--- src/rtl/chain_memory_controller.sv ---
// rtl/chain_memory_controller.sv - command-driven chain memory sequencer for the mining datapath
module chain_memory_controller #(
  parameter int DATA_W = 48,
  parameter int HASH_W = 8,
  parameter int DEPTH = 16,
  parameter int ACCESS_WAIT = 7,
  parameter int MINE_TIMEOUT = 255,
  parameter logic [HASH_W-1:0] GENESIS_HASH = '0,
  localparam int AW = $clog2(DEPTH)
) (
  input  logic              clock,
  input  logic              resetn,
  input  logic              cmd_valid,
  output logic              cmd_ready,
  input  logic [1:0]        cmd_op,
  input  logic [DATA_W-1:0] init_data,
  input  logic [DATA_W-1:0] datapath_out,
  input  logic [HASH_W-1:0] mining_hash,
  input  logic              done_mining,
  output logic [AW-1:0]     mem_addr,
  output logic              mem_sel,
  output logic              mem_we,
  output logic [DATA_W-1:0] mem_wdata,
  output logic              load_registers,
  output logic              load_previous_hash,
  output logic              use_genesis,
  output logic              enable_mining,
  output logic              rsp_valid,
  output logic [1:0]        rsp_status,
  output logic [AW:0]       chain_len
);

  localparam int CNT_MAX = (ACCESS_WAIT > MINE_TIMEOUT) ? ACCESS_WAIT : MINE_TIMEOUT;
  localparam int CW = (CNT_MAX > 1) ? $clog2(CNT_MAX) : 1;
  localparam logic [CW-1:0] LAST_ACCESS = CW'(ACCESS_WAIT - 1);
  localparam logic [CW-1:0] LAST_MINE = CW'(MINE_TIMEOUT - 1);
  localparam logic [AW:0] FULL_LEN = (AW + 1)'(DEPTH);
  localparam logic [AW-1:0] LAST_SLOT = AW'(DEPTH - 1);

  localparam logic [1:0] OP_INIT = 2'b00;
  localparam logic [1:0] OP_MINE = 2'b01;
  localparam logic [1:0] OP_REWIND = 2'b10;

  localparam logic [1:0] ST_OK = 2'b00;
  localparam logic [1:0] ST_FULL = 2'b01;
  localparam logic [1:0] ST_TIMEOUT = 2'b10;
  localparam logic [1:0] ST_BADOP = 2'b11;

  typedef enum logic [2:0] {
    S_IDLE, S_INIT_WR, S_LOAD, S_FETCH, S_MINE, S_WR_HASH, S_WR_DATA, S_RESP
  } state_t;

  state_t state, state_d;
  logic [CW-1:0] cnt, cnt_d;
  logic [AW-1:0] idx, idx_d;
  logic [AW:0] len_d;
  logic [1:0] status_d;
  logic restart;
  logic last;

  always_ff @(posedge clock) begin
    if (!resetn) begin
      state      <= S_IDLE;
      cnt        <= '0;
      idx        <= '0;
      chain_len  <= '0;
      rsp_status <= ST_OK;
    end else begin
      state      <= state_d;
      cnt        <= cnt_d;
      idx        <= idx_d;
      chain_len  <= len_d;
      rsp_status <= status_d;
    end
  end

  always_comb begin
    state_d  = state;
    idx_d    = idx;
    len_d    = chain_len;
    status_d = rsp_status;
    restart  = 1'b0;
    last     = (cnt == LAST_ACCESS);
    case (state)
      S_IDLE: begin
        if (cmd_valid) begin
          case (cmd_op)
            OP_INIT: begin
              state_d = S_INIT_WR;
              idx_d   = '0;
            end
            OP_MINE: begin
              if (chain_len == FULL_LEN) begin
                state_d  = S_RESP;
                status_d = ST_FULL;
              end else begin
                state_d = S_LOAD;
              end
            end
            OP_REWIND: begin
              state_d  = S_RESP;
              status_d = ST_OK;
              len_d    = '0;
            end
            default: begin
              state_d  = S_RESP;
              status_d = ST_BADOP;
            end
          endcase
        end
      end
      S_INIT_WR: begin
        if (last) begin
          if (idx == LAST_SLOT) begin
            state_d  = S_RESP;
            status_d = ST_OK;
            len_d    = '0;
          end else begin
            // next slot: same state, but the hold time starts over
            idx_d   = idx + 1'b1;
            restart = 1'b1;
          end
        end
      end
      S_LOAD:  if (last) state_d = (chain_len != '0) ? S_FETCH : S_MINE;
      S_FETCH: if (last) state_d = S_MINE;
      S_MINE: begin
        if (done_mining) begin
          state_d = S_WR_HASH;
        end else if (MINE_TIMEOUT != 0 && cnt == LAST_MINE) begin
          state_d  = S_RESP;
          status_d = ST_TIMEOUT;
        end
      end
      S_WR_HASH: if (last) state_d = S_WR_DATA;
      S_WR_DATA: begin
        if (last) begin
          state_d  = S_RESP;
          status_d = ST_OK;
          if (chain_len != FULL_LEN) len_d = chain_len + 1'b1;
        end
      end
      S_RESP:  state_d = S_IDLE;
      default: state_d = S_IDLE;
    endcase
    cnt_d = (state_d != state || restart) ? '0 : cnt + 1'b1;
  end

  // Outputs are decoded from the next state/counter and registered, so each
  // strobe lines up with the state it belongs to without any input-to-output path.
  logic              cmd_ready_d, mem_sel_d, mem_we_d, load_registers_d;
  logic              load_previous_hash_d, use_genesis_d, enable_mining_d, rsp_valid_d;
  logic [AW-1:0]     mem_addr_d;
  logic [DATA_W-1:0] mem_wdata_d;
  logic              fin_d;

  always_comb begin
    cmd_ready_d          = (state_d == S_IDLE);
    mem_sel_d            = 1'b0;
    mem_we_d             = 1'b0;
    mem_addr_d           = '0;
    mem_wdata_d          = '0;
    load_registers_d     = 1'b0;
    load_previous_hash_d = 1'b0;
    use_genesis_d        = 1'b0;
    enable_mining_d      = 1'b0;
    rsp_valid_d          = 1'b0;
    fin_d                = (cnt_d == LAST_ACCESS);
    case (state_d)
      S_INIT_WR: begin
        mem_we_d    = 1'b1;
        mem_addr_d  = idx_d;
        mem_wdata_d = init_data;
      end
      S_LOAD: begin
        mem_addr_d       = len_d[AW-1:0];
        load_registers_d = fin_d;
        if (fin_d && len_d == '0) begin
          load_previous_hash_d = 1'b1;
          use_genesis_d        = 1'b1;
        end
      end
      S_FETCH: begin
        mem_sel_d            = 1'b1;
        mem_addr_d           = len_d[AW-1:0] - 1'b1;
        load_previous_hash_d = fin_d;
      end
      S_MINE: enable_mining_d = 1'b1;
      S_WR_HASH: begin
        mem_we_d    = 1'b1;
        mem_sel_d   = 1'b1;
        mem_addr_d  = len_d[AW-1:0];
        mem_wdata_d = DATA_W'(mining_hash);
      end
      S_WR_DATA: begin
        mem_we_d    = 1'b1;
        mem_addr_d  = len_d[AW-1:0];
        mem_wdata_d = datapath_out;
      end
      S_RESP:  rsp_valid_d = 1'b1;
      default: ;
    endcase
  end

  always_ff @(posedge clock) begin
    if (!resetn) begin
      cmd_ready          <= 1'b1;
      mem_sel            <= 1'b0;
      mem_we             <= 1'b0;
      mem_addr           <= '0;
      mem_wdata          <= '0;
      load_registers     <= 1'b0;
      load_previous_hash <= 1'b0;
      use_genesis        <= 1'b0;
      enable_mining      <= 1'b0;
      rsp_valid          <= 1'b0;
    end else begin
      cmd_ready          <= cmd_ready_d;
      mem_sel            <= mem_sel_d;
      mem_we             <= mem_we_d;
      mem_addr           <= mem_addr_d;
      mem_wdata          <= mem_wdata_d;
      load_registers     <= load_registers_d;
      load_previous_hash <= load_previous_hash_d;
      use_genesis        <= use_genesis_d;
      enable_mining      <= enable_mining_d;
      rsp_valid          <= rsp_valid_d;
    end
  end

endmodule

--- config.mk ---
export PLATFORM = asap7
export DESIGN_NAME = chain_memory_controller
export DESIGN_NICKNAME = d
export VERILOG_FILES = /design/src/rtl/chain_memory_controller.sv
export SDC_FILE = /design/constraint.sdc
export NUM_CORES = 1
export LEC_CHECK = 0
export ABC_AREA = 0
export BUFFER_PORTS_ARGS = -buffer_cell BUFx2_ASAP7_75t_R
export CORE_MARGIN = 0.75
export CORE_UTILIZATION = 30
export CORNER = BC
export CTS_CLUSTER_DIAMETER = 30
export DETAILED_ROUTE_END_ITERATION = 6
export PLACE_DENSITY = 0.5
export SYNTH_ARGS = -nofsm -noshare
export SYNTH_HDL_FRONTEND = slang
export SYNTH_SLANG_ARGS = --single-unit
--- constraint.sdc ---
# times in ps, capacitances in fF
create_clock -name clock -period 310 [get_ports clock]
set_input_delay 15.5 -clock clock [delete_from_list [all_inputs] [get_ports clock]]
set_output_delay 15.5 -clock clock [all_outputs]
set_load 5 [all_outputs]
==> flow_summary.yaml, run 1 <==
status:
  status: "completed"
sta:
  clock-skew-final_ps: 3.07
  finalCriticalPeriod_ps: 299
  drv_slew: 0
  hold_viol_final: 0
  tns_ps: 0
  rsz0062_at_grt: "no"
  tightest_slew_ps: 90.8
  timing.final.crit_share: 0.966
  max_freq_ghz: 3.34
  relSlewSlack: 0.716
  report.final.setup_viol: 0
critical_path:
  crit_path_end_kind: "register"
  arrival_ps: 342
  cp_max_fo: 40
  startpoint_type: "register"
  cp-startpoint: "cnt[1]"
  worstPathRequired_ps: 353
  r2r-start: "cnt[1]"
  path_class: "reg -> reg"
synthesis:
  postSynthCellCount: 477
  yosys_register_bits: 82
  synth_top_area_share: 0.389
  synth.yosys.seq_area_share: 0.389
  ys.flop_type: "DFFHQNx1"
  yosysWarnings: 1
  yosys.area.top_type: "DFFHQNx1"
  synth_nets: 587
  syn_area_per_cell_um2: 0.129
  synthTopCellsByCount: "DFFHQNx1 (82), INVx1 (82), AND2x2 (56)"
  yosys-top-cells-area: "DFFHQNx1 (39%), AO32x1 (9.5%), AND2x2 (8.0%)"
  async_reset_ff_frac: 0
  netlist_area_um2: 61.5
  ys_types: 41
final_layout:
  final_util: 0.447
  area_delta_synth_final_pct: 45.9
  nets: 906
  drive_above_1_share: 0.600
  antennaDiodeCount: 0
  fillers: 992
detailed_routing:
  wl_m2_um: 623
  wl_per_cell_um: 1.84
  antenna_left: 0
  vias_per_cell: 6.12
  first_pass_iters: 4
  wl_m3_um: 771
  drc_errors: 0
  num_vias: 5539
  wl_mm: 1.67
  dr_wl_m4_um: 205
  drtIter0Drc: 119
die:
  die_w_um: 15.8
  num_io_pins: 177
  die_area_um2: 250
  initial_utilization: 0.306
  rows: 52
  core-area_um2: 201
  fp.dieH_um: 15.8
place:
  io_buffers: 176
  hpwl_mm: 1.23
  place.gp.congestion: 0.571
global_route:
  gr-usage-m2: 0.182
  track_usage: 0.0805
  grtUsagem4: 0.0295
  grt_util_m3: 0.159
  overflow: 0
  grt_start_max_net_pins: 41
  grt_pass1_vias: 5398
  grt_pass1_wl_mm: 2.57
  gr-max-usage-layer: "M2"
cts:
  cts_max_path_buffers: 2
  htreeDepth: 3
  cts_tree: "built"
  clkSinkCount: 82
  root_buffer: "BUFx4"
  clk_pin_slew_ps: 22
  cts-buffers-inserted: 9
  clk_latency_ps: 49
  cts_setup_buffers: 0
power:
  ir_drop_v: 0.00502
  total_leakage_power_nw: 59.9
  cellPowerDensity_nw_per_um2: 14100
hold_path:
  hold_class: "in -> reg"
  min-delay-start: "resetn"
job:
  cap_violations: 0
==> path summary, 6_finish.rpt <==
path,end,slack (ps),depth (start not counted)
max reg2reg,mem_wdata[30],11,11
min reg2reg,idx[2],55,2
max,mem_wdata[30],11,11
min,cmd_ready,1,2
==> registers in the layout, indices dropped and copies added (netlist names), 2 cells and up <==
name        cells
mem_wdata      48
cnt             8
chain_len       5
idx             4
mem_addr        4
state           3
rsp_status      2
==> power breakdown <==
group	internal, mW	leakage, nW	total [mW]	switching, mW
Combinational	0.246	44.6	0.493	0.247
Sequential	0.443	13.5	0.459	0.0158
Clock	0.150	1.87	0.315	0.165
Total	0.839	59.9	1.27	0.428
==> critical path: stages, from the launching register on <==
cell and delay, ps:
DFFHQNx1 53, NOR2x1 23, AND3x1 27, OR3x2 29, BUFx3 16, NAND2x2 20
OA21x2 29, BUFx6f 22, AO32x1 24, BUFx2 14, AND2x4 13, BUFx2 12
==> routing by layer <==
| metal | vias to the layer above | part of all wire |
|---|---|---|
| M5 | 0 | 0.041 |
| M7 | - | 0 |
| M1 | 2291 | - |
| M6 | 0 | 0 |
| M3 | 373 | 0.46 |
| M2 | 2787 | 0.37 |
| M4 | 88 | 0.12 |
==> cell type report <==
type,instances,area (µm²),area share
repair buffers,339,25.5,0.285
inverters,82,3.59,0.0400
multi-input cells,282,31.3,0.349
flip-flops and latches,82,23.9,0.266
clock buffers,11,1.59,0.0177
clock inverters,5,0.802,0.00893
well taps,104,3.03,0.0338
==> cell families after synthesis <==
logic type             synth area share
AO/OA/AOI/OAI                     0.200
XOR/XNOR                         0.0261
flip-flops                        0.389
AND/OR/NAND/NOR                   0.282
buffers and inverters             0.103
==> stage by stage <==
stage               hold WS [ps]  area [µm²]  total power, mW  cells  worst slack, ps
floorplan                   19.3        61.5            0.807    477             29.6
global route              0.0283        89.8             1.31    905             2.42
detailed placement          42.0        77.3            0.895    751             19.7
finish                      1.09        89.8             1.27    905             10.6
global placement            42.1        77.3            0.895    751             22.9
CTS                        0.115        89.2             1.27    897             8.96
==> cells in the final DEF (no fill, tap or decap), types with 3 or more instances in the layout <==
master    synthesis  routed
AO21x1           16      16
AOI21x1           4       4
NOR2x1           13      13
OA31x2            3       3
OR4x1             9       9
AND5x1            7       7
AND4x1           10       9
AND2x2           56      56
BUFx6f            5       8
OAI21x1           4       4
AO32x1           50      50
OR3x1             7       7
BUFx3             4      17
BUFx2            21     314
NOR3x1            3       3
XNOR2x2           9       9
INVx1            82      82
OA21x2           12      12
NAND2x1          10      10
AO222x2           3       3
OA211x2           5       5
DFFHQNx1         82      82
AND3x1           17      17
AND2x4           22      22
BUFx4             0       9
OR2x2             6       6
==> what timing repair did <==
action                     in CTS  in global routing
setup endpoints to repair       0                  3
resized for setup               0                  1
hold endpoints to repair       48                  8
hold buffers                  130                  8
No activity file was read; power rests on OpenSTA's default activity.
==> run 2: changes to the inputs <==
--- a/config.mk
+++ b/config.mk
@@ -7,12 +7,15 @@
 export LEC_CHECK = 0
 export ABC_AREA = 0
 export BUFFER_PORTS_ARGS = -buffer_cell BUFx2_ASAP7_75t_R
+export CELL_PAD_IN_SITES_DETAIL_PLACEMENT = 2
+export CELL_PAD_IN_SITES_GLOBAL_PLACEMENT = 2
 export CORE_MARGIN = 0.75
 export CORE_UTILIZATION = 30
 export CORNER = BC
 export CTS_CLUSTER_DIAMETER = 30
+export CTS_CLUSTER_SIZE = 30
 export DETAILED_ROUTE_END_ITERATION = 6
-export PLACE_DENSITY = 0.5
+export PLACE_DENSITY = 0.75
 export SYNTH_ARGS = -nofsm -noshare
 export SYNTH_HDL_FRONTEND = slang
 export SYNTH_SLANG_ARGS = --single-unit
==> run 2 against run 1 <==
Global-route usage grew 1.4 points. Hold slack gained 1.2 ps. Sequential share of layout area grew 1.4 points. Die area is the same. Sequential power is essentially flat. Routed wire length grew 19%. Critical endpoint is now mem_wdata[37]. Largest power group unchanged.
==> flow_summary.yaml, run 2 (same netlist as run 1, synthesis figures left out) <==
die:
  die_w_um: 15.8
  num_io_pins: 177
  fp.dieH_um: 15.8
  rows: 52
  die_area_um2: 250
  initial_utilization: 0.306
  core-area_um2: 201
cts:
  cts_setup_buffers: 0
  htreeDepth: 3
  clk_pin_slew_ps: 20
  cts_max_path_buffers: 2
  cts-buffers-inserted: 9
  clk_latency_ps: 48
  cts_tree: "built"
  clkSinkCount: 82
  root_buffer: "BUFx4"
final_layout:
  largest_register: "mem_wdata"
  seq_area_um2: 23.9
  nets: 858
  antennaDiodeCount: 0
  final_cell_mix: "BUFx2 (269), INVx1 (82), DFFHQNx1 (82)"
  drive_above_1_share: 0.578
  largest_register_ffs: 48
  final_common_cell: "BUFx2"
  area_delta_synth_final_pct: 38.5
  multiInputGateArea_um2: 31.4
  fillers: 1328
  reg_top3: "mem_wdata x48, cnt x8, chain_len x5"
sta:
  clock-skew-final_ps: 3.12
  layout_setup_ws_ps: 12.7
  max_freq_ghz: 3.36
  report.final.setup_viol: 0
  finalCriticalPeriod_ps: 297
  tightest_slew_ps: 93.4
  timing.final.crit_share: 0.959
  tns_ps: 0
  hold_viol_final: 0
  relSlewSlack: 0.708
  whs_ps: 2.26
  drv_slew: 0
  rsz0062_at_grt: "no"
detailed_routing:
  num_vias: 5516
  first_pass_iters: 3
  drc_errors: 0
  wl_mm: 1.99
  vias_per_cell: 6.44
  maxUsedRoutingLayer: "M5"
  drtIter0Drc: 108
  wl_m2_um: 755
  wl_per_cell_um: 2.32
  dr_wl_m4_um: 162
  wl_m3_um: 983
  antenna_left: 0
critical_path:
  crit_family: "simple AND/OR/NAND/NOR gates"
  arrival_ps: 344
  worstPathRequired_ps: 357
  cpMaxStageDelayCell: "DFFHQNx1"
  cp_cell_sequence: "AND5x2, AND3x4, OR3x2, AND4x2, NOR3x2, AND2x4, BUFx6f, AO32x1, BUFx2, AND2x2"
  cp_max_fo: 35
  path_buf_inv: 2
  path_class: "reg -> reg"
  startpoint_type: "register"
  crit_path_end_kind: "register"
  cpPeakStageDelay_ps: 48
power:
  combPwrFrac: 0.397
  ir_drop_v: 0.00342
  p_seq_frac: 0.395
  cellPowerDensity_nw_per_um2: 13500
  internal-power_uw: 745
  power_switching_share: 0.355
  clockPowerShare: 0.207
  power_mw: 1.15
  total_leakage_power_nw: 56.3
  p_switching_uw: 409
place:
  hpwl_mm: 1.35
  io_buffers: 176
  detailedPlace.worstSlack_ps: -2.01
  place.gp.congestion: 0.549
global_route:
  overflow: 0
  grt_pass1_vias: 5774
  grt_pass1_wl_mm: 2.97
  grt_start_max_net_pins: 42
  track_usage: 0.0949
job:
  cap_violations: 0
status:
  status: "completed"
hold_path:
  hold_class: "in -> reg"
## run 2: cell count changes in the layout (fill, tap and decap cells not counted), moves of 2 or more
cell and delta:
BUFx2 -45, BUFx6f -6, INVx3 +4, AND3x1 -2
BUFx3 +2, BUFx4f +2, INVx6 -2
## run 2: timing repair
| item | in CTS | in global routing |
|---|---|---|
| pin swaps | 0 | 1 |
| endpoints found under the hold margin | 48 | 5 |
| gates resized for setup | 1 | 4 |
| hold buffers | 88 | 5 |
| endpoints found under the setup margin | 19 | 38 |
## run 2: final timing paths
kind / cells past startpoint / from / end / slack [ps]
worst max-delay path: 10 / cnt[3] / mem_wdata[37] / 13
worst min register to register: 2 / idx[2] / idx[2] / 56
worst max register to register: 10 / cnt[3] / mem_wdata[37] / 13
worst min-delay path: 4 / datapath_out[21] / mem_wdata[21] / 2
## run 2: power groups by stage
stage,Combinational (mW),Sequential [mW],Clock (mW)
after floorplan,0.338,0.468,0
after global placement,0.410,0.472,0
after detailed placement,0.414,0.472,0
after CTS,0.454,0.456,0.243
after global routing,0.477,0.457,0.255
final,0.458,0.456,0.239
## run 2: worst min-delay path: stages
cell	delay, ps
BUFx2	11
BUFx2	12
AO32x1	13
AND2x4	12
## run 2: through the flow
step,area [µm²],util,instances
final,85.2,0.424,857
after floorplan,61.5,-,477
after CTS,84.7,0.421,852
after global routing,85.2,0.424,857
after detailed placement,76.7,0.382,748
after global placement,76.7,0.382,748
## run 2: area by class of cell
type                            count  area share
Clock buffer                       10      0.0122
Inverter                           82      0.0421
Tap cell                          104      0.0356
Clock inverter                      6     0.00582
Sequential cell                    82       0.281
Timing Repair Buffer              291       0.255
Multi-Input combinational cell    282       0.369
## run 2: layer usage
layer  vias up  GRT usage
M4          93     0.0270
M5           0     0.0281
M1        2194          -
M2        2953      0.195
M3         276      0.208
M7           -          0
M6           0          0
